==> src/rtl/lsu_dmem_ctrl.sv <==
// lsu_dmem_ctrl
//   RV32I load/store unit sitting between the execute stage and the
//   word-organised data memory. Byte-addressed LB/LH/LW/LBU/LHU/SB/SH/SW
//   requests arrive over a valid/ready handshake. Each request is checked
//   for alignment and a legal funct3, then sequenced onto the memory port.
//   Sub-word stores are done as read-modify-write. Load data is returned
//   already lane-shifted and sign- or zero-extended.
//
// Ports
//   clk, rst_n          rising-edge clock, asynchronous active-low reset
//   req_valid/ready     request handshake (ready only while idle)
//   req_we              1 = store, 0 = load
//   req_funct3          RV32I width/sign encoding
//   req_addr            byte address (ADDR_W+2 bits)
//   req_wdata           store data (low byte/half used for SB/SH)
//   rsp_valid           one-cycle completion pulse
//   rsp_rdata, rsp_err  load result / error flag, held until next response
//   mem_state           0 = write cycle, 1 = read (default)
//   mem_addr, mem_wdata memory word address and write data
//   mem_rdata           memory read data, combinational from mem_addr
module lsu_dmem_ctrl #(
    parameter int ADDR_W = 5
) (
    input  logic              clk,
    input  logic              rst_n,
    input  logic              req_valid,
    output logic              req_ready,
    input  logic              req_we,
    input  logic [2:0]        req_funct3,
    input  logic [ADDR_W+1:0] req_addr,
    input  logic [31:0]       req_wdata,
    output logic              rsp_valid,
    output logic [31:0]       rsp_rdata,
    output logic              rsp_err,
    output logic              mem_state,
    output logic [ADDR_W-1:0] mem_addr,
    output logic [31:0]       mem_wdata,
    input  logic [31:0]       mem_rdata
);

    typedef enum logic [1:0] {IDLE, RD, WR, RSP} state_t;

    state_t              state;
    state_t              state_next;
    logic                we_q;
    logic [2:0]          funct3_q;
    logic [ADDR_W+1:0]   addr_q;
    logic [31:0]         wdata_q;
    logic [31:0]         word_q;
    logic [ADDR_W-1:0]   word_idx;
    logic [1:0]          lane;
    logic                accept;
    logic                req_err;
    logic [31:0]         load_data;
    logic [31:0]         merge_data;

    assign accept   = req_valid && (state == IDLE);
    assign word_idx = addr_q[ADDR_W+1:2];
    assign lane     = addr_q[1:0];

    // Classify the incoming request: reserved funct3 codes, unsigned stores,
    // and halfword/word accesses that straddle their natural alignment are
    // all rejected without touching memory.
    always_comb begin
        req_err = 1'b0;
        case (req_funct3)
            3'b011, 3'b110, 3'b111: req_err = 1'b1;
            default: ;
        endcase
        if (req_we && req_funct3[2]) begin
            req_err = 1'b1;
        end
        if ((req_funct3[1:0] == 2'b01) && req_addr[0]) begin
            req_err = 1'b1;
        end
        if ((req_funct3[1:0] == 2'b10) && (req_addr[1:0] != 2'b00)) begin
            req_err = 1'b1;
        end
    end

    // State register.
    always_ff @(posedge clk or negedge rst_n) begin
        if (!rst_n) begin
            state <= IDLE;
        end else begin
            state <= state_next;
        end
    end

    // Sequencing: loads and sub-word stores need a read first; full-word
    // stores go straight to the write cycle; errors skip memory entirely.
    always_comb begin
        state_next = state;
        case (state)
            IDLE: begin
                if (accept) begin
                    if (req_err) begin
                        state_next = RSP;
                    end else if (req_we && (req_funct3[1:0] == 2'b10)) begin
                        state_next = WR;
                    end else begin
                        state_next = RD;
                    end
                end
            end
            RD:      state_next = we_q ? WR : RSP;
            WR:      state_next = RSP;
            RSP:     state_next = IDLE;
            default: state_next = IDLE;
        endcase
    end

    // Extract the addressed byte/half from the word being read this cycle
    // and extend it according to the signedness bit of funct3.
    always_comb begin
        logic [7:0]  byte_sel;
        logic [15:0] half_sel;
        byte_sel = mem_rdata[{lane, 3'b000} +: 8];
        half_sel = mem_rdata[{lane[1], 4'b0000} +: 16];
        load_data = mem_rdata;
        case (funct3_q[1:0])
            2'b00:   load_data = {{24{byte_sel[7] & ~funct3_q[2]}}, byte_sel};
            2'b01:   load_data = {{16{half_sel[15] & ~funct3_q[2]}}, half_sel};
            default: load_data = mem_rdata;
        endcase
    end

    // Store data: full word for SW, otherwise the captured word with only
    // the addressed lane replaced so neighbouring bytes are preserved.
    always_comb begin
        merge_data = word_q;
        case (funct3_q[1:0])
            2'b00:   merge_data[{lane, 3'b000} +: 8]     = wdata_q[7:0];
            2'b01:   merge_data[{lane[1], 4'b0000} +: 16] = wdata_q[15:0];
            default: merge_data = wdata_q;
        endcase
    end

    // Request capture, read-word capture and response registers. The
    // response registers are only written on the cycle that leads into RSP,
    // so they hold their value between responses.
    always_ff @(posedge clk or negedge rst_n) begin
        if (!rst_n) begin
            we_q      <= 1'b0;
            funct3_q  <= 3'b000;
            addr_q    <= '0;
            wdata_q   <= 32'h0;
            word_q    <= 32'h0;
            rsp_rdata <= 32'h0;
            rsp_err   <= 1'b0;
        end else begin
            case (state)
                IDLE: begin
                    if (accept) begin
                        we_q     <= req_we;
                        funct3_q <= req_funct3;
                        addr_q   <= req_addr;
                        wdata_q  <= req_wdata;
                        if (req_err) begin
                            rsp_rdata <= 32'h0;
                            rsp_err   <= 1'b1;
                        end
                    end
                end
                RD: begin
                    word_q <= mem_rdata;
                    if (!we_q) begin
                        rsp_rdata <= load_data;
                        rsp_err   <= 1'b0;
                    end
                end
                WR: begin
                    rsp_rdata <= 32'h0;
                    rsp_err   <= 1'b0;
                end
                default: ;
            endcase
        end
    end

    // Memory port and handshake outputs decode straight from the state so a
    // reset forces them to their idle values immediately.
    always_comb begin
        req_ready = (state == IDLE);
        rsp_valid = (state == RSP);
        mem_state = (state != WR);
        mem_addr  = ((state == RD) || (state == WR)) ? word_idx : '0;
        mem_wdata = (state == WR) ? merge_data : 32'h0;
    end

endmodule

==> config.mk <==
export PLATFORM = asap7
export DESIGN_NAME = lsu_dmem_ctrl
export DESIGN_NICKNAME = d
export VERILOG_FILES = /design/src/rtl/lsu_dmem_ctrl.sv
export SDC_FILE = /design/constraint.sdc
export NUM_CORES = 1
export LEC_CHECK = 0
export ABC_AREA = 1
export BUFFER_PORTS_ARGS = -buffer_cell BUFx2_ASAP7_75t_R
export CAP_MARGIN = 20
export CORE_ASPECT_RATIO = 1.1
export CORE_MARGIN = 1
export CORE_UTILIZATION = 52
export CORNER = TC
export DETAILED_ROUTE_END_ITERATION = 10
export HOLD_SLACK_MARGIN = 5.0
export PLACE_DENSITY = 0.79
export SLEW_MARGIN = 20
export SYNTH_ARGS = -nofsm -noshare
export SYNTH_HDL_FRONTEND = slang
export SYNTH_SLANG_ARGS = --single-unit
==> constraint.sdc <==
# times in ps, capacitances in fF
create_clock -name clk -period 260 [get_ports clk]
set_input_delay 26 -clock clk [delete_from_list [all_inputs] [get_ports clk]]
set_output_delay 26 -clock clk [all_outputs]
set_load 2 [all_outputs]
==> results of run 1 <==
==> state kept, by name (all words and copies together) (netlist names) <==
signal and flops:
word_q 32, wdata_q 32, funct3_q 3, addr_q 7, state 2, rsp_rdata 32, rsp_err 1, we_q 1
==> synthesized netlist by cell type <==
cell type      n  area share
OA21x2        15       0.015
BUFx12f        1      0.0025
AOI221x1      13       0.026
OR3x1         19       0.016
AND3x1         5      0.0042
OAI21x1       69       0.077
DFFASRHQNx1  110        0.40
NAND2x2        1      0.0014
AO22x1         9       0.011
INVx3          1     0.00070
AOI21x1       74       0.083
INVx11         1      0.0018
AND2x4         1      0.0014
OAI22x1        7      0.0098
INVx1         89       0.037
TIEHIx1        1     0.00042
BUFx3         14       0.012
BUFx6f         4      0.0056
AO21x1       131        0.11
NAND3x1        1      0.0015
OA22x2         3      0.0042
NAND2x1       30       0.025
AOI22x1        2      0.0028
AND4x1         1     0.00098
AND2x2        21       0.018
NOR2x1       118       0.099
BUFx2         40       0.028
AOI211x1       1      0.0017
INVx2          3      0.0017
==> cells by family after synthesis <==
| group | Yosys count | synth area share |
|---|---|---|
| AO/OA/AOI/OAI | 324 | 0.341 |
| buffers and inverters | 153 | 0.0896 |
| flip-flops | 110 | 0.401 |
| other | 1 | 0.000421 |
| AND/OR/NAND/NOR | 197 | 0.168 |
==> worst max path at each step <==
stage / endpoint / slack, ps / depth (start not counted)
after floorplan: rsp_rdata[16]$_DFFE_PN0P_ / -4 / 9
after global placement: mem_wdata[12] / -6 / 8
after detailed placement: mem_wdata[14] / -9 / 8
after CTS: mem_wdata[26] / -63 / 7
after global routing: mem_wdata[24] / -77 / 7
final: mem_wdata[19] / -70 / 7
==> per-layer routing <==
| layer | GRT usage | part of all wire | up-vias |
|---|---|---|---|
| M7 | 0 | 0 | - |
| M6 | 0 | 0 | 0 |
| M5 | 0.0324 | 0.029 | 0 |
| M4 | 0.0309 | 0.14 | 113 |
| M3 | 0.287 | 0.52 | 897 |
| M2 | 0.297 | 0.30 | 5008 |
| M1 | - | - | 3477 |
==> per-stage QoR <==
step	util	total power, mW	cells
after floorplan	-	2.75	894
after global placement	0.631	3.23	1141
after detailed placement	0.631	3.25	1141
after CTS	0.735	3.84	1363
after global routing	0.754	4.09	1390
final	0.754	3.97	1390
==> power by group through the flow <==
| stage | clock (mW) | sequential [mW] | combinational, mW |
|---|---|---|---|
| after floorplan | 0 | 0.978 | 1.77 |
| after global placement | 0 | 1.03 | 2.20 |
| after detailed placement | 0 | 1.03 | 2.22 |
| after CTS | 0.267 | 1.01 | 2.56 |
| after global routing | 0.280 | 1.03 | 2.78 |
| final | 0.268 | 1.02 | 2.68 |
==> what timing repair did <==
action                                 CTS  global route
pin swaps                               18            12
resized for setup                      103            23
cloned                                   3             7
endpoints found under the hold margin  144             9
setup endpoints to repair               51            85
hold buffers                           180             9
setup buffers                           23            12
==> cell type report <==
class	instances	area share
Inverter	94	0.0309
Clock buffer	10	0.00739
Timing Repair Buffer	431	0.257
Multi-Input combinational cell	521	0.364
Clock inverter	6	0.00503
Sequential cell	110	0.282
Tap cell	108	0.0213
Tie cell	110	0.0325
==> critical path: stages, from the launching register on <==
cell and delay, ps:
DFFASRHQNx1 75, BUFx3 29, NAND2x2 21, NOR2x2 19
BUFx6f 24, AOI221x1 23, AOI21x1 16, BUFx3 22
==> impl_metrics.toml, run 1 <==
[run_status]
run_status = "finished, violations left"
failed_checks = "negative setup slack"

[finish]
drive_gt1_frac = 0.402
mostFrequentLayoutCells = "BUFx2, AO21x1, DFFASRHQNx1, TIEHIx1, NOR2x1"
layout_commonest_cell = "BUFx2"
multi_input_area_um2 = 53.9
seq_area_um2 = 41.7
fillers = 867
stdcell_area_um2 = 148
final_nets = 1355
antenna_cells = 0
syn2layout_area_growth_pct = 42.3

[clock_network]
cts.htree.levels = 3
cts.path.max_buffers = 2
cts_buffers = 9
cts_tree = "built"
path_clk_slew_ps = 33
clock-sinks = 110
insertion_delay_ps = 68
root_buffer = "BUFx4"

[critical_path]
r2r_end = "rsp_rdata[13]$_DFFE_PN0P_"
cp-start-kind = "flip-flop"
cp.arrival_ps = 304
reg2reg_from = "addr_q[1]$_DFFE_PN0P_"
reg2regPathDepth = 10
required_ps = 234
r2r_slack_ps = -18
worstPathMaxFanout = 7
critPathCaptureType = "primary output"
worstSetupStartpoint = "funct3_q[1]$_DFFE_PN0P_"
critPathKind = "reg -> out"

[floorplan]
initial_utilization = 0.530
die_area_um2 = 260
die_h_um = 16.8
coreArea_um2 = 196
dieWidth_um = 15.5
rows = 54
ios = 151

[timing]
drv_slew = 0
fin_crit_ps = 330
fin_skew_ps = 4.67
tightest_slew_ps = 167
fin_ws_ps = -69.8
hold_viol = 0
slew_headroom = 0.480
finalCritPeriodShare = 1.27
setup_tns_ps = -2469
whs_ps = 10.5
setup-violations-final = 76
rsz0062_at_grt = "yes"
max_freq_mhz = 3030

[routing]
num_vias = 9495
dr_wl_m3_um = 1570
postRouteAntennaNets = 0
viasPerCell = 6.83
wl_per_cell_um = 2.16
routed_wl_um = 3010
drc = 0
first_pass_iters = 4
dr_wl_m4_um = 429
m2_length_um = 916
drtIter0Drc = 170

[placed_design]
place.gp.congestion = 0.582
place_area_um2 = 124
dp_hpwl_um = 1980
io_buffers = 150
place_ws_ps = -9.45

[synth]
syn_area_um2 = 104
yosysSeqAreaShare = 0.401
postSynthCellCount = 785
ys_seq_elements = 110
yosysUniqueCellTypes = 29
yosys_warnings = 1
syn_avg_cell_area_um2 = 0.132

[pwr]
vdd_drop_max_uv = 9940
internal_power_mw = 2.13
pwr-share-clk = 0.068
switching_share = 0.464
p_leak_nw = 115
powerDensity_mw_per_mm2 = 26900
p_comb_frac = 0.676
power_frac_seq = 0.257
power_switching_mw = 1.84

[grt]
grt_pass1_wl_um = 4420
grt_pass1_vias = 8555
grt_overflow = 0
grt_max_degree = 65
gr-usage-all-layers = 0.133

[worst_hold_path]
worstHoldPathCells = 4
hp-class = "in -> reg"
worstHoldStart = "req_wdata[11]"
hold_end = "wdata_q[11]$_DFFE_PN0P_"

[job]
maxCapViolations = 0
Note: power is estimated with default switching activity, not from simulation.
==> run 2: changes to the inputs <==
Settings changed: CORE_ASPECT_RATIO 1.1 to default, PLACE_DENSITY 0.79 to 0.77.
==> run 2 against run 1 <==
Net effect: total power fell by 0.88%; critical path type unchanged; final cell count fell by 1.5%; global-route usage rose by 0.32 points; clock power rose by 12%; design area fell by 1.4%; critical endpoint is now mem_wdata[27]; largest power group unchanged; utilization fell by 1.8 points; maximum frequency fell by 2.0%; the run still ends with negative setup slack unresolved.
==> impl_metrics.toml, run 2 (synthesis results as in run 1) <==
[routing]
wl_per_cell_um = 2.18
drc = 0
viasPerCell = 6.92
drtIter0Drc = 185
routed_wl_um = 2990
num_vias = 9478
first_pass_iters = 4
postRouteAntennaNets = 0

[pwr]
vdd_drop_max_uv = 9930
power_switching_mw = 1.82
total_power_mw = 3.94
pwr-share-clk = 0.076
switching_share = 0.461
internal_power_mw = 2.12
powerDensity_mw_per_mm2 = 27000
power_frac_seq = 0.260
p_leak_nw = 111
p_comb_frac = 0.665

[job]
maxCapViolations = 0

[clock_network]
insertion_delay_ps = 68
cts.htree.levels = 3
cts_tree = "built"
clock-sinks = 110
path_clk_slew_ps = 33
root_buffer = "BUFx4"
cts_buffers = 9
cts.path.max_buffers = 2

[grt]
gr-usage-all-layers = 0.136
grt_overflow = 0
grt_pass1_vias = 8818
grt_pass1_wl_um = 4530
grt_max_degree = 65

[critical_path]
critPathCaptureType = "primary output"
cpMaxStageDelayCell = "DFFASRHQNx1"
path_cells = "BUFx3 -> BUFx6f -> OR3x1 -> AO21x1 -> AOI21x1 -> BUFx3"
slowest_delay_ps = 84
cp_num_buf_inv = 3
cp-start-kind = "flip-flop"
path_delay_family = "flip-flops"
critPathKind = "reg -> out"
worstPathMaxFanout = 7
required_ps = 234
cp.arrival_ps = 311
cp_common_cell = "BUFx3"

[timing]
hold_viol = 0
whs_ps = 7.23
slew_headroom = 0.495
fin_skew_ps = 5.04
setup-violations-final = 70
rsz0062_at_grt = "yes"
max_freq_mhz = 2970
drv_slew = 0
fin_ws_ps = -76.5
fin_crit_ps = 336
tightest_slew_ps = 162
finalCritPeriodShare = 1.29

[finish]
final_nets = 1338
drive_gt1_frac = 0.395
syn2layout_area_growth_pct = 40.3
antenna_cells = 0
stdcell_area_um2 = 146
largestRegisters = "rsp_rdata x32, wdata_q x32, word_q x32"
layout_commonest_cell = "BUFx2"
mostFrequentLayoutCells = "BUFx2, AO21x1, NOR2x1"
fillers = 991

[floorplan]
dieWidth_um = 16.1
die_h_um = 16.1
initial_utilization = 0.525
coreArea_um2 = 198
ios = 151
rows = 52
die_area_um2 = 260

[placed_design]
io_buffers = 150
dp_hpwl_um = 2000
place_area_um2 = 124
place.gp.congestion = 0.583

[run_status]
failed_checks = "negative setup slack"
run_status = "finished, violations left"

[worst_hold_path]
hp-class = "in -> reg"
==> run 2: cell types whose count changed in the layout (fill, tap and decap cells not counted), sizes merged <==
cell,change
NOR2,+1
INV,-2
BUF,-15
CKINVDC,-1
==> run 2: final timing paths <==
| kind | startpoint | to | slack, ps | depth (start not counted) |
|---|---|---|---|---|
| min in group asynchronous | rst_n | wdata_q[15]$_DFFE_PN0P_ | 10 | 4 |
| worst max register to register | addr_q[0]$_DFFE_PN0P_ | rsp_rdata[27]$_DFFE_PN0P_ | -39 | 11 |
| worst min register to register | rsp_rdata[7]$_DFFE_PN0P_ | rsp_rdata[7]$_DFFE_PN0P_ | 56 | 1 |
| worst max-delay path | addr_q[1]$_DFFE_PN0P_ | mem_wdata[27] | -76 | 6 |
| max in group asynchronous | rst_n | word_q[18]$_DFFE_PN0P_ | 177 | 4 |
| worst min-delay path | req_wdata[14] | wdata_q[14]$_DFFE_PN0P_ | 7 | 4 |
==> run 2: per-layer routing <==
layer / GRT usage / routed length [um] / up-vias
M2: 0.306 / 927 / 5044
M4: 0.0359 / 421 / 134
M3: 0.282 / 1510 / 851
M6: 0 / 0 / 2
M1: - / - / 3444
M5: 0.0421 / 124 / 3
M7: 0 / 2 / -
==> run 2: power by group through the flow <==
stage          registers [mW]  logic [mW]  clock network [mW]
2_1_floorplan           0.978        1.77                   0
3_3_place_gp             1.03        2.21                   0
3_5_place_dp             1.03        2.23                   0
4_1_cts                  1.02        2.51               0.298
5_1_grt                  1.03        2.71               0.309
6_report                 1.02        2.62               0.299
==> run 2: per-stage QoR <==
step | util | setup TNS (ps) | std cells | worst slack, ps
global placement | 0.628 | -181 | 1143 | -10.5
floorplan | - | -38.9 | 894 | -3.89
global route | 0.737 | -3767 | 1369 | -86.0
CTS | 0.719 | -2847 | 1341 | -70.0
finish | 0.737 | -3165 | 1369 | -76.5
detailed placement | 0.628 | -309 | 1143 | -16.8
==> run 2: area by class of cell <==
type	instances	area [um^2]	area share
well taps	104	3.03	0.0208
repair buffers	413	35.8	0.245
clock buffers	13	1.65	0.0113
inverters	94	4.45	0.0305
flip-flops and latches	110	41.7	0.286
tie cells	110	4.81	0.0330
clock inverters	3	0.292	0.00200
multi-input cells	522	54.1	0.371
==> run 2: repair_timing <==
item | 4_1_cts | 5_1_grt
setup buffers | 18 | 8
pin swaps | 22 | 11
cloned | 7 | 2
hold buffers | 158 | 20
setup endpoints to repair | 56 | 72
resized for setup | 92 | 21
endpoints found under the hold margin | 139 | 20
==> run 2: worst min-delay path, stage by stage <==
cell    delay [ps]
BUFx2           15
BUFx2           17
BUFx2           17
AO21x1          20
==> run 3: changes to the inputs <==
Settings changed: CTS_CLUSTER_SIZE from default to 40, REMOVE_ABC_BUFFERS from default to 1.
==> run 3 against run 2 <==
Net effect: the run still ends with negative setup slack unresolved; clock skew is 1.3 ps higher; flip-flop and latch count stayed put; design area is 0.33% higher; first-iteration DRC count is 12% lower; largest power group unchanged; highest routed layer is now M5.
==> impl_metrics.toml, run 3 (synthesis results as in run 1) <==
[grt]
gr-usage-all-layers = 0.128
grt_pass1_wl_um = 4300
grt_pass1_vias = 8546
grt_max_degree = 64
grt_overflow = 0

[routing]
postRouteAntennaNets = 0
routed_wl_um = 2850
viasPerCell = 6.85
num_vias = 9439
drc = 0
drtIter0Drc = 162
first_pass_iters = 4
wl_per_cell_um = 2.07

[pwr]
power_switching_mw = 1.80
p_leak_nw = 112
switching_share = 0.458
p_comb_frac = 0.680
pwr-share-clk = 0.067
powerDensity_mw_per_mm2 = 26900
vdd_drop_max_uv = 8150
power_frac_seq = 0.253
internal_power_mw = 2.13

[timing]
fin_crit_ps = 328
slew_headroom = 0.577
hold_viol = 0
tightest_slew_ps = 135
fin_ws_ps = -68.0
finalCritPeriodShare = 1.26
drv_slew = 0
whs_ps = 5.92
setup-violations-final = 70
fin_skew_ps = 6.36
max_freq_mhz = 3050
rsz0062_at_grt = "yes"

[finish]
antenna_cells = 0
mostFrequentLayoutCells = "BUFx2, AO21x1, DFFASRHQNx1, TIEHIx1, NOR2x1"
largestRegisters = "rsp_rdata x32, wdata_q x32, word_q x32"
post-route-util = 0.739
final_nets = 1347
layout_commonest_cell = "BUFx2"
fillers = 970
syn2layout_area_growth_pct = 40.7
drive_gt1_frac = 0.398

[clock_network]
path_clk_slew_ps = 31
insertion_delay_ps = 70
clock-sinks = 110
cts.htree.levels = 3
cts_buffers = 9
root_buffer = "BUFx4"
cts_tree = "built"
cts.path.max_buffers = 2

[critical_path]
reg2regPathDepth = 12
r2r_slack_ps = -37
critPathCaptureType = "primary output"
required_ps = 234
cp.arrival_ps = 302
reg2reg_from = "addr_q[0]$_DFFE_PN0P_"
critPathKind = "reg -> out"
worstPathMaxFanout = 8
cp_common_cell = "BUFx3"
path_cells = "BUFx3 -> AO21x2 -> BUFx3 -> OR3x1 -> AOI21x1 -> BUFx2"
cp-start-kind = "flip-flop"
cpMaxStageDelayCell = "DFFASRHQNx1"
slowest_delay_ps = 71
r2r_end = "rsp_rdata[11]$_DFFE_PN0P_"

[placed_design]
place_ws_ps = -10.3
place.gp.congestion = 0.571
io_buffers = 150
dp_hpwl_um = 1910

[job]
maxCapViolations = 0

[floorplan]
ios = 151
dieWidth_um = 16.1
rows = 52
die_area_um2 = 260
die_h_um = 16.1
initial_utilization = 0.525
coreArea_um2 = 198

[run_status]
failed_checks = "negative setup slack"
run_status = "finished, violations left"

[worst_hold_path]
hp-class = "in -> async"
[run 3: changes by cell type in the layout (fill, tap and decap cells not counted), moves of 3 or more]
cell | previous run | this run
INVx3 | 2 | 6
BUFx6f | 31 | 41
NAND2x1 | 21 | 27
NAND2x2 | 10 | 4
INVx2 | 8 | 5
NOR2x1 | 111 | 108
BUFx3 | 80 | 74
BUFx2 | 289 | 296
[run 3: per-layer routing]
layer,wire (um),share of wire,GRT usage
M7,0,0,0
M6,0,0,0
M5,66,0.023,0.0257
M4,390,0.14,0.0321
M3,1460,0.51,0.271
M2,938,0.33,0.294
[run 3: what timing repair did]
| item | 4_1_cts | 5_1_grt |
|---|---|---|
| hold buffers | 157 | 21 |
| setup endpoints to repair | 54 | 79 |
| hold endpoints to repair | 132 | 21 |
| setup buffers | 19 | 5 |
| gates cloned | 4 | 7 |
| pin swaps | 14 | 15 |
| gates resized for setup | 99 | 49 |
[run 3: cell type report]
cell class	count	area, um^2	area share
clock buffers	12	1.34	0.00917
well taps	104	3.03	0.0207
inverters	94	4.62	0.0316
repair buffers	423	36.6	0.250
flip-flops and latches	110	41.7	0.285
tie cells	110	4.81	0.0329
clock inverters	3	0.233	0.00160
multi-input cells	521	53.9	0.369
[run 3: power groups by stage]
stage	Sequential [mW]	Combinational, mW	Clock (mW)
after floorplan	1.07	1.56	0
after global placement	1.01	2.23	0
after detailed placement	1.01	2.25	0
after CTS	0.994	2.54	0.264
after global routing	1.01	2.78	0.278
final	0.998	2.68	0.263
[run 3: critical path, delay by kind of cell, from the launching register on]
kind | cells | cell delay, ps
buffers and inverters | 3 | 80
flip-flops | 1 | 71
AO/OA/AOI/OAI | 2 | 46
AND/OR/NAND/NOR | 1 | 35
[run 3: worst max-delay path by stage]
stage / from / slack [ps] / end / cells past startpoint
6_report: addr_q[1]$_DFFE_PN0P_ / -68 / mem_wdata[12] / 6
5_1_grt: addr_q[1]$_DFFE_PN0P_ / -79 / mem_wdata[6] / 7
4_1_cts: funct3_q[1]$_DFFE_PN0P_ / -66 / mem_wdata[6] / 8
3_5_place_dp: addr_q[1]$_DFFE_PN0P_ / -10 / mem_wdata[11] / 8
3_3_place_gp: addr_q[1]$_DFFE_PN0P_ / -6 / mem_wdata[11] / 8
2_1_floorplan: funct3_q[1]$_DFFE_PN0P_ / -251 / rsp_rdata[10]$_DFFE_PN0P_ / 5
[run 3: through the flow]
| step | power (mW) | instances | TNS [ps] | instance area, um^2 |
|---|---|---|---|---|
| floorplan | 2.62 | 835 | -23797 | 104 |
| global placement | 3.24 | 1151 | -57.9 | 124 |
| detailed placement | 3.26 | 1151 | -116 | 124 |
| CTS | 3.80 | 1346 | -2665 | 142 |
| global route | 4.07 | 1377 | -3626 | 146 |
| finish | 3.94 | 1377 | -2988 | 146 |
